[src/rtl/control_mem_vec_if.sv]
// Handshake/bus bundle between the EX/MEM requester and the MEM-stage sequencer.
// The master side issues memory instructions; the slave side walks the elements.
interface control_mem_vec_if #(
  parameter int CNT_W = 32
);
  logic             start;
  logic [1:0]       op;
  logic [7:0]       inmediate_in;
  logic [CNT_W-1:0] final_mem;
  logic             src_sel;
  logic [31:0]      dir_mem;
  logic             mem_wr;
  logic             sel_data;
  logic             stall;
  logic             wb_valid;
  logic [CNT_W-1:0] wb_idx;
  logic             done;

  modport master (
    output start, op, inmediate_in, final_mem, src_sel,
    input  dir_mem, mem_wr, sel_data, stall, wb_valid, wb_idx, done
  );

  modport slave (
    input  start, op, inmediate_in, final_mem, src_sel,
    output dir_mem, mem_wr, sel_data, stall, wb_valid, wb_idx, done
  );
endinterface

[src/rtl/control_mem_vec.sv]
// MEM-stage sequencer: walks element addresses for scalar/vector loads and stores,
// tags registered load returns with their element index and stalls upstream.
module control_mem_vec #(
  parameter int ADDR_W = 8,
  parameter int CNT_W  = 32
) (
  input  logic             clk,
  input  logic             reset,
  control_mem_vec_if.slave bus
);

  if (ADDR_W > 32) begin : g_addr_w_check
    $error("ADDR_W must not exceed the 32-bit dir_mem width");
  end

  typedef enum logic [1:0] {
    IDLE   = 2'd0,
    ACCESS = 2'd1,
    DRAIN  = 2'd2
  } state_t;

  state_t           state_r;
  logic             is_store_r;
  logic [7:0]       base_r;
  logic [CNT_W-1:0] end_r;
  logic [CNT_W-1:0] idx_r;
  logic [31:0]      dir_mem_r;
  logic             mem_wr_r;
  logic             sel_data_r;
  logic             stall_r;
  logic             wb_valid_r;
  logic [CNT_W-1:0] wb_idx_r;
  logic             done_r;

  // Full 32-bit sum; the RAM itself only decodes the low ADDR_W bits, so it wraps there.
  function automatic logic [31:0] elem_addr(input logic [7:0] base, input logic [CNT_W-1:0] idx);
    return {24'd0, base} + 32'(idx);
  endfunction

  // Sequencer state and all registered outputs, updated together so outputs track state.
  always_ff @(posedge clk or posedge reset) begin
    if (reset) begin
      state_r    <= IDLE;
      is_store_r <= 1'b0;
      base_r     <= 8'd0;
      end_r      <= '0;
      idx_r      <= '0;
      dir_mem_r  <= 32'd0;
      mem_wr_r   <= 1'b0;
      sel_data_r <= 1'b0;
      stall_r    <= 1'b0;
      wb_valid_r <= 1'b0;
      wb_idx_r   <= '0;
      done_r     <= 1'b0;
    end else begin
      done_r <= 1'b0;
      case (state_r)
        ACCESS: begin
          // Registered RAM read: this cycle's load element shows up next cycle.
          wb_valid_r <= ~is_store_r;
          wb_idx_r   <= is_store_r ? '0 : idx_r;
          if (idx_r == end_r) begin
            state_r    <= DRAIN;
            dir_mem_r  <= 32'd0;
            mem_wr_r   <= 1'b0;
            sel_data_r <= 1'b0;
            stall_r    <= 1'b0;
            done_r     <= 1'b1;
          end else begin
            idx_r     <= idx_r + CNT_W'(1);
            dir_mem_r <= elem_addr(base_r, idx_r + CNT_W'(1));
          end
        end
        IDLE, DRAIN: begin
          wb_valid_r <= 1'b0;
          wb_idx_r   <= '0;
          idx_r      <= '0;
          if (bus.start) begin
            state_r    <= ACCESS;
            is_store_r <= bus.op[0];
            base_r     <= bus.inmediate_in;
            end_r      <= bus.op[1] ? bus.final_mem : '0;
            dir_mem_r  <= {24'd0, bus.inmediate_in};
            mem_wr_r   <= bus.op[0];
            sel_data_r <= bus.src_sel;
            stall_r    <= 1'b1;
          end else begin
            state_r    <= IDLE;
            dir_mem_r  <= 32'd0;
            mem_wr_r   <= 1'b0;
            sel_data_r <= 1'b0;
            stall_r    <= 1'b0;
          end
        end
        default: begin
          state_r    <= IDLE;
          idx_r      <= '0;
          dir_mem_r  <= 32'd0;
          mem_wr_r   <= 1'b0;
          sel_data_r <= 1'b0;
          stall_r    <= 1'b0;
          wb_valid_r <= 1'b0;
          wb_idx_r   <= '0;
        end
      endcase
    end
  end

  assign bus.dir_mem  = dir_mem_r;
  assign bus.mem_wr   = mem_wr_r;
  assign bus.sel_data = sel_data_r;
  assign bus.stall    = stall_r;
  assign bus.wb_valid = wb_valid_r;
  assign bus.wb_idx   = wb_idx_r;
  assign bus.done     = done_r;

endmodule

[src/flat_wrapper.sv]
// flat-port wrapper written by rule: the top's interface ports become plain ports
module control_mem_vec_flat 
#(
  parameter int ADDR_W = 8,
  parameter int CNT_W  = 32
)
  (clk, reset, bus_start, bus_op, bus_inmediate_in, bus_final_mem, bus_src_sel, bus_dir_mem, bus_mem_wr, bus_sel_data, bus_stall, bus_wb_valid, bus_wb_idx, bus_done);
  control_mem_vec_if #(.CNT_W(CNT_W)) bus_i ();
  input  logic clk;
  input  logic reset;
  input wire logic [$bits(bus_i.start)-1:0] bus_start;
  input wire logic [$bits(bus_i.op)-1:0] bus_op;
  input wire logic [$bits(bus_i.inmediate_in)-1:0] bus_inmediate_in;
  input wire logic [$bits(bus_i.final_mem)-1:0] bus_final_mem;
  input wire logic [$bits(bus_i.src_sel)-1:0] bus_src_sel;
  output wire logic [$bits(bus_i.dir_mem)-1:0] bus_dir_mem;
  output wire logic [$bits(bus_i.mem_wr)-1:0] bus_mem_wr;
  output wire logic [$bits(bus_i.sel_data)-1:0] bus_sel_data;
  output wire logic [$bits(bus_i.stall)-1:0] bus_stall;
  output wire logic [$bits(bus_i.wb_valid)-1:0] bus_wb_valid;
  output wire logic [$bits(bus_i.wb_idx)-1:0] bus_wb_idx;
  output wire logic [$bits(bus_i.done)-1:0] bus_done;
  assign bus_i.start = bus_start;
  assign bus_i.op = bus_op;
  assign bus_i.inmediate_in = bus_inmediate_in;
  assign bus_i.final_mem = bus_final_mem;
  assign bus_i.src_sel = bus_src_sel;
  assign bus_dir_mem = bus_i.dir_mem;
  assign bus_mem_wr = bus_i.mem_wr;
  assign bus_sel_data = bus_i.sel_data;
  assign bus_stall = bus_i.stall;
  assign bus_wb_valid = bus_i.wb_valid;
  assign bus_wb_idx = bus_i.wb_idx;
  assign bus_done = bus_i.done;
  control_mem_vec #(.ADDR_W(ADDR_W), .CNT_W(CNT_W)) u_core (.clk(clk), .reset(reset), .bus(bus_i));
endmodule
[config.mk]
export PLATFORM = ihp-sg13g2
export DESIGN_NAME = control_mem_vec_flat
export DESIGN_NICKNAME = d
export VERILOG_FILES = /design/src/rtl/control_mem_vec_if.sv /design/src/rtl/control_mem_vec.sv /design/src/flat_wrapper.sv
export SDC_FILE = /design/constraint.sdc
export NUM_CORES = 1
export LEC_CHECK = 0
export BUFFER_PORTS_ARGS = -buffer_cell sg13g2_buf_2
export CAP_MARGIN = 15
export CORE_MARGIN = 20
export CORE_UTILIZATION = 50
export CTS_CLUSTER_DIAMETER = 100
export DETAILED_ROUTE_END_ITERATION = 16
export GPL_TIMING_DRIVEN = 0
export PLACE_DENSITY = 0.69
export SYNTH_ARGS = -nofsm -noshare
export SYNTH_HDL_FRONTEND = slang
export SYNTH_SLANG_ARGS = --single-unit
export TNS_END_PERCENT = 5
[constraint.sdc]
create_clock -name clk -period 8.4 [get_ports clk]
set_input_delay 2.52 -clock clk [delete_from_list [all_inputs] [get_ports clk]]
set_output_delay 2.52 -clock clk [all_outputs]
set_load 0.02 [all_outputs]
### Word-level counts from Yosys, hierarchy flattened

Index checks and enable logic that the tools add are counted.

| operators by class | value |
|---|---|
| $add $sub $neg | 2 |
| equal/unequal tests | 5 |
| mux-type cells | 21 |
| bitwise logic cells | 1 |
| reductions and logical operators | 3 |

Operators with widths:

| kind | count |
|---|---|
| $mux W32 | 6 |
| $pmux W32 S2 | 1 |
| $add A32 B1 Y32 const B | 1 |
| $add A8 B32 Y32 | 1 |
| $eq A32 B32 Y1 | 1 |
| $mux W1 | 8 |
| $mux W8 | 1 |
| $pmux W1 S2 | 3 |
| $pmux W2 S2 | 1 |
| $eq A2 B1 Y1 const B | 1 |
| $eq A2 B2 Y1 const B | 1 |
| $logic_not A2 Y1 | 1 |
| $mux W2 | 1 |
| $ne A2 B1 Y1 const B | 1 |
| $ne A2 B2 Y1 const B | 1 |
| $reduce_and A2 Y1 | 1 |
| $reduce_or A2 Y1 | 1 |
| $not A1 Y1 | 1 |

| word-level totals | value |
|---|---|
| bits in registers | 144 |
| input bits | 46 |
| output and inout bits | 69 |
| word-level logic and storage cells | 44 |

### Logic depth before layout (Yosys ltp)

Gate-level depths: netlist (run 1).

| depth | value |
|---|---|
| word-level depth | 4 |
| depth in mapped cells | 13 |
| depth with buffers taken out | 9 |

### Least setup slack after synthesis (run 1)

OpenSTA, ideal clock, no wires.

| path | value |
|---|---|
| path type | input to register |
| start | in bus_start |
| end | reg u_core.is_store_r |
| library setup time | 122 ps |
| data arrival time | 3115 ps |
| required time | 8278 ps |
| setup slack | 5164 ps |
| cell stages on the path | 4 |
| path buffers | 2 |
| cell sequence | nor2b_1 buf_1 buf_1 mux2_1 |

| between the ends | value |
|---|---|
| cells in the longest elaborated chain, start to end | 1 |

RTL lines:

| what | line | RTL |
|---|---|---|
| from (decl) | flat_wrapper.sv:11 | `input wire logic [$bits(bus_i.start)-1:0] bus_start;` |
| $reduce_and A2 Y1 (no source line) | - |  |
| to (signal assigned) | control_mem_vec.sv:80 | `is_store_r <= bus.op[0];` |
| to (decl) | control_mem_vec.sv:23 | `logic is_store_r;` |

No other way between the ends.
A chain may end at the register's enable or synchronous reset.

### Worst setup path after layout (run 1)

| path | value |
|---|---|
| start | in bus_start |
| end | reg u_core.end_r[4] |

| between the ends | value |
|---|---|
| cells in the longest elaborated chain, start to end | 1 |

RTL lines:

| what | line | RTL |
|---|---|---|
| $reduce_and A2 Y1 (no source line) | - |  |
| to (signal assigned) | control_mem_vec.sv:82 | `end_r <= bus.op[1] ? bus.final_mem : '0;` |
| to (decl) | control_mem_vec.sv:25 | `logic [CNT_W-1:0] end_r;` |

No other way between the ends.

==> results of run 1 <==
[worst min-delay path, stage by stage (launching register included)]
cell      delay (ns)
dfrbpq_1        0.17
a22oi_1         0.06
inv_1           0.03
[stage by stage]
stage | instance area [um2] | power (uW) | setup slack, ns | util | instances
final | 16290 | 1810 | 4.906 | 0.6323 | 1021
after global routing | 16290 | 1855 | 4.787 | 0.6323 | 1021
after CTS | 16280 | 1815 | 4.901 | 0.6320 | 1020
after detailed placement | 14690 | 1003 | 4.526 | 0.5704 | 956
after global placement | 14220 | 1006 | 2.289 | 0.5521 | 891
after floorplan | 13200 | 982.5 | 3.233 | - | 778
[metal layers]
layer | vias to the layer above | part of all wire
Metal1 | 3145 | -
Metal2 | 2819 | 0.51
Metal3 | 150 | 0.47
Metal4 | 2 | 0.021
Metal5 | - | 0.000069
[synth_stat cells (3+ instances only)]
cell type,instances
a21o_1,4
a21oi_1,19
a221oi_1,4
a22oi_1,10
and2_1,35
and3_1,4
and4_1,4
buf_1,54
buf_2,8
buf_8,6
dfrbpq_1,143
inv_1,54
mux2_1,4
nand2_1,48
nand2b_1,10
nand3_1,56
nand3b_1,4
nand4_1,19
nor2_1,70
nor2b_1,3
nor3_1,25
nor4_1,7
o21ai_1,69
or2_1,4
xnor2_1,73
xor2_1,28
[kinds of logic (layout without fill, tap and decap cells)]
group / count (synthesis) / count (layout) / synth area share
AO/OA/AOI/OAI: 106 / 106 / 0.07697
AND/OR/NAND/NOR: 299 / 299 / 0.2017
buffers and inverters: 125 / 368 / 0.07384
multiplexers: 4 / 4 / 0.005500
XOR/XNOR: 101 / 101 / 0.1111
flip-flops: 143 / 143 / 0.5309
[worst max-delay path by stage]
stage / end / slack, ns / depth (start not counted)
6_report: u_core.end_r[4]$_DFFE_PP0P_ / 4.91 / 8
5_1_grt: u_core.end_r[6]$_DFFE_PP0P_ / 4.79 / 8
4_1_cts: u_core.end_r[9]$_DFFE_PP0P_ / 4.90 / 8
3_5_place_dp: u_core.end_r[4]$_DFFE_PP0P_ / 4.53 / 8
3_3_place_gp: u_core.bus.wb_idx[11]$_DFF_PP0_ / 2.29 / 2
2_1_floorplan: u_core.base_r[0]$_DFFE_PP0P_ / 3.23 / 1
[flip-flops by register name (all words and copies together) (netlist names)]
register and cells:
u_core.end_r 32, u_core.bus.wb_valid 1, u_core.idx_r 32, u_core.bus.wb_idx 32, u_core.bus.sel_data 1, u_core.bus.done 1, u_core.bus.mem_wr 1, u_core.base_r 8
u_core.bus.dir_mem 32, u_core.is_store_r 1, u_core.state_r 2
[power groups by stage]
stage / combinational, uW / sequential [uW] / clock [uW]
2_1_floorplan: 31.4 / 951 / 0
3_3_place_gp: 55.1 / 951 / 0
3_5_place_dp: 60.2 / 943 / 0
4_1_cts: 60.6 / 936 / 819
5_1_grt: 66.8 / 937 / 852
6_report: 60.4 / 936 / 813
[layout make-up]
class / count / area, um2 / share of cell area
Inverter: 54 / 293.9 / 0.01805
Clock buffer: 49 / 1504 / 0.09236
Clock inverter: 15 / 81.65 / 0.005013
Multi-Input combinational cell: 510 / 5216 / 0.3203
Buffer: 71 / 680.4 / 0.04178
Sequential cell: 143 / 7005 / 0.4301
Timing Repair Buffer: 179 / 1504 / 0.09236
==> summary.txt, run 1 <==
Synthesis
  – Synthesized area: 13,200 um2
  – Ranking of synthesized cells by area: dfrbpq_1 (53%), xnor2_1 (8.0%), o21ai_1 (4.7%)
  – Synth warn: 1
  – Netlist cell types: 34
  – Seq/Total Area, Yosys: 0.5309
  – Syn_nets: between 800 and 900
  – Yosys top cell by area: dfrbpq_1
  – Ys flop type: dfrbpq_1
  – Synth top area share: 0.5309
  – Mean post-synth cell area: ~17 um2
  – Mapped Cells: roughly 780
  – Seq cells post-synth: roughly 140

Global routing
  – Gr usage total: 0.09386
  – GR Util Metal4: 0
  – First-pass GRT wire length: approximately 44,000 um
  – Largest net degree at the start of global routing: 17
  – GR peak layer: Metal2
  – GRT Metal3 Usage: 0.1573
  – Antenna violations before repair: 0
  – Overflow left after global routing: 0
  – Global-route track usage on Metal2: 0.2251
  – Vias in the first global route: approximately 6,100

Clock tree
  – Sink Count: 143
  – CTS tree: done
  – Worst-path clk slew: roughly 0.030 ns
  – CTS root buf: buf_8
  – # Post-CTS Setup Buffers: 0
  – H-tree depth: 5
  – CTS resizes: 0
  – Clock Path Buffers: 3
  – Hold-fix buffers at CTS: 0
  – Worst skew pair latency: 0.37 ns
  – CTS Buf Count: a little under 50

Worst hold path
  – Hold EP: u_core.bus.sel_data$_DFFE_PP0P_
  – Hold path depth: 2
  – Worst hold start: u_core.bus.sel_data$_DFFE_PP0P_
  – Worst Hold Class: reg2reg

Critical path
  – Worst r2r path cells: 15
  – CP arrival: approximately 3.7 ns
  – Worst Setup SP: bus_start
  – Critical R2R Launch: u_core.idx_r[4]$_DFFE_PP0P_
  – CP Cell Sequence: buf_2 -> nor2b_1 -> buf_1 -> buf_1 -> buf_1 -> buf_1 -> nand3_1 -> o21ai_1
  – FF-to-FF End: u_core.bus.dir_mem[31]$_DFF_PP0_
  – Largest stage delay, worst path: 0.25 ns
  – Buffers and inverters on the worst path: 5
  – Kind of cell adding the most delay to the critical path: buffers and inverters
  – Most used cell, CP: buf_1
  – Worst-path fanout max: 8
  – Worst setup EP type: flip-flop
  – Slowest-stage cell, CP: buf_1
  – Setup crit start kind: input pin
  – Setup CP Type: in2reg
  – Worst R2R Setup Slack: 5.48 ns
  – Worst endpoint required time: 8.63 ns

Drt
  – DRT Pass-1 Iters: 5
  – WL Metal4: a little over 600 um
  – Metal2 Wirelength: 14,910 um
  – Vias/cell: 5.990
  – Drt drc: 0
  – Post-Route WL: roughly 29,000 um
  – Initial DRC count: 330
  – Post-route ant nets: 0
  – Via count: 6,116
  – Routed len/inst: around 28 um
  – Wire length on Metal3: 13,530 um

Power
  – Internal power: roughly 1500 uW
  – Sw frac: 0.1574
  – Leak: just over 0.7 uW
  – Logic pwr share: 0.033
  – Net switching power: roughly 280 uW
  – Pwr dens: about 110 nW/um2
  – Sequential share of power: 0.517
  – Maximum vdd drop: approximately 1.8 mV
  – Clock network power share: 0.449

Timing
  – Crit path time final: 3.494 ns
  – # setup viols final: 0
  – Relative slew slack: 0.8094
  – Final Max Slew Viols: 0
  – Max-fanout violation count: 1
  – Hold WS: slightly above 0.3 ns
  – Tcrit/Tclk final: 0.4160
  – Layout Skew: around 0.0076 ns
  – Least-Margin Pin Slew: 0.4779 ns
  – Max Freq: 286.2 MHz
  – Setup TNS: 0 ns
  – Final hold vios: 0
  – Setup repair after global routing missed its margin: false

Die
  – Initial Util: 0.5123
  – Core area: between 20,000 and 30,000 um2
  – Boundary pin count: about 120
  – Die H: approximately 200 um
  – Die ar.: 40,990 um2
  – Well tap count: 0
  – Rows: 42
  – Die span in x: 202.5 um

Layout
  – Synthesis-to-layout area growth: 23.42%
  – Share of layout cells above drive strength 1: 0.1822
  – Most frequent cells in the layout: dfrbpq_1 (143), buf_2 (121), buf_1 (120)
  – N_diodes: 0
  – Nets: 1,054
  – Leading cell type in the layout, fill and taps excluded: dfrbpq_1
  – FILL cells: 1,291

Place
  – Routability cong.: between 0.5 and 0.6
  – Port Buf Inserts: approximately 110
  – Dpl hpwl: between 20,000 and 25,000 um

Run status
  – Status: complete, but fails checks
  – Failing checks: fanout limit

Flow run
  – Max cap viols: 0
Note: power is estimated with default switching activity, not from simulation.
==> run 2, diff against run 1 <==
- PLACE_DENSITY: 0.69 -> 0.72
- clock period: 8.4 -> 3.1 ns (I/O delays scaled with it)
==> run 2 against run 1 <==
Against the previous run:
- the run still ends with fanout limit unresolved
- critical endpoint is now u_core.bus.dir_mem[3]$_DFF_PP0_
- sequential cell count did not move
- clock skew barely moved
- first-iteration DRC count rose by 27%
- core utilization hardly changed
- largest cell class unchanged
- critical path type is now reg2reg
==> summary.txt, run 2 (same netlist as run 1, synthesis figures left out) <==
Power
  – Maximum vdd drop: about 3.3 mV
  – Pwr dens: 302.2 nW/um2
  – Leak: between 0.7 and 0.8 uW

Global routing
  – Antenna violations before repair: 0
  – Largest net degree at the start of global routing: 17
  – First-pass GRT wire length: roughly 45,000 um
  – Gr usage total: 0.09649
  – Overflow left after global routing: 0
  – Vias in the first global route: ~6,300

Clock tree
  – H-tree depth: 5
  – Sink Count: 143
  – Hold-fix buffers at CTS: 0
  – Worst skew pair latency: roughly 0.37 ns
  – Worst-path clk slew: ~0.030 ns
  – CTS tree: done
  – CTS Buf Count: slightly below 50
  – Clock Path Buffers: 3
  – # Post-CTS Setup Buffers: 0
  – CTS resizes: 0
  – CTS root buf: buf_8

Critical path
  – Worst setup EP type: flip-flop
  – CP arrival: around 3 ns
  – Setup crit start kind: flip-flop
  – Slowest-stage cell, CP: nor4_1
  – Critical R2R Launch: u_core.idx_r[0]$_DFFE_PP0P_
  – Worst endpoint required time: around 3.3 ns
  – Setup CP Type: reg2reg
  – Worst-path fanout max: 8
  – Largest stage delay, worst path: between 0.3 and 0.4 ns
  – CP Cell Sequence: buf_2 -> buf_1 -> xnor2_1 -> nand4_1 -> nor4_1 -> nand2_1 -> buf_1 -> buf_1 -> nand2b_1 -> buf_1 -> buf_1 -> buf_1 -> buf_1 -> o21ai_1
  – Most used cell, CP: buf_1
  – Worst Setup SP: u_core.idx_r[0]$_DFFE_PP0P_

Drt
  – Wire length on Metal3: roughly 14,000 um
  – WL Metal4: between 1000 and 1500 um
  – Drt drc: 0
  – DRT Pass-1 Iters: 4
  – Initial DRC count: approximately 420
  – Via count: between 6,000 and 7,000
  – Post-route ant nets: 0
  – Vias/cell: around 6
  – Metal2 Wirelength: 14,750 um
  – Routed len/inst: 28.78 um
  – Post-Route WL: a little under 30,000 um

Timing
  – Max Freq: 365.1 MHz
  – Max-fanout violation count: 1
  – Final hold vios: 0
  – Layout Skew: roughly 0.0079 ns
  – Relative slew slack: 0.8137
  – Least-Margin Pin Slew: about 0.47 ns
  – Crit path time final: approximately 2.7 ns
  – Tcrit/Tclk final: 0.8834
  – Final WS setup: 0.3613 ns
  – Final Max Slew Viols: 0
  – Setup TNS: 0 ns
  – # setup viols final: 0
  – Setup repair after global routing missed its margin: false

Run status
  – Status: complete, but fails checks
  – Failing checks: fanout limit

Die
  – Initial Util: 0.5123
  – Die span in x: slightly above 200 um
  – Rows: 42
  – Well tap count: 0
  – Core area: approximately 26,000 um2
  – Die H: slightly above 200 um
  – Boundary pin count: approximately 120
  – Die ar.: 40,990 um2

Layout
  – N_diodes: 0
  – FILL cells: 1,301
  – Final instance area: between 15,000 and 20,000 um2
  – Post-layout util: 0.6324
  – Nets: about 1,100
  – Share of layout cells above drive strength 1: 0.1832
  – Synthesis-to-layout area growth: 23.43%
  – Leading cell type in the layout, fill and taps excluded: dfrbpq_1
  – Most frequent cells in the layout: dfrbpq_1 (143), buf_2 (121), buf_1 (120)
  – Final Non-Filler Cells: between 1,000 and 1,500

Place
  – Placement Cell Area: between 10,000 and 15,000 um2
  – Place WS: a little over 0.4 ns
  – Dpl hpwl: 22,600 um
  – Routability cong.: approximately 0.56
  – Placed insts: between 900 and 1,000
  – Port Buf Inserts: roughly 110

Worst hold path
  – Worst hold start: u_core.end_r[3]$_DFFE_PP0P_
  – Worst Hold Class: reg2reg

Flow run
  – Max cap viols: 0
-- run 2: changes by cell type in the layout (fill, tap and decap cells not counted) --
cell	delta
inv_1	-1
inv_2	+1
-- run 2: routing by layer --
layer,part of all wire,global-route usage,vias up
Metal1,-,-,3147
Metal5,0,0,-
Metal2,0.50,0.2329,2794
Metal3,0.46,0.1598,177
Metal4,0.036,0.0009656,0
-- run 2: worst paths after layout --
path	to	slack, ns	depth (start not counted)
max reg2reg	u_core.bus.dir_mem[3]$_DFF_PP0_	0.36	14
min in group asynchronous	u_core.bus.wb_idx[7]$_DFF_PP0_	0.99	3
min reg2reg	u_core.end_r[3]$_DFFE_PP0P_	0.31	2
min	u_core.end_r[3]$_DFFE_PP0P_	0.31	2
max	u_core.bus.dir_mem[3]$_DFF_PP0_	0.36	14
max in group asynchronous	u_core.end_r[21]$_DFFE_PP0P_	1.51	5
-- run 2: final cells by class --
type                       instances  area [um2]  area share
timing repair buffer             179        1504     0.09235
buffer                            71       680.4     0.04177
clock inverter                    15       81.65    0.005013
clock buffer                      49        1504     0.09235
sequential                       143        7005      0.4301
inverter                          54       295.7     0.01816
multi-input combinational        510        5216      0.3203
-- run 2: critical path, delay by kind of cell (launching register included) --
kind,cells,cell delay [ns]
AO/OA/AOI/OAI,1,0.13
AND/OR/NAND/NOR,4,0.66
buffers and inverters,8,1.41
XOR/XNOR,1,0.16
flip-flops,1,0.22
-- run 2: report_power, final --
part	switching, uW	total (uW)	internal (uW)
logic	94.7	163	68.3
registers	18.3	2540	2520
clock network	677	2220	1540
-- run 2: stage by stage --
stage | hold WS (ns) | power (uW)
6_report | 0.3074 | 4921
4_1_cts | 0.3094 | 4932
5_1_grt | 0.3237 | 5048
3_5_place_dp | 0.3008 | 2719
2_1_floorplan | 0.2843 | 2651
3_3_place_gp | 0.2876 | 2712
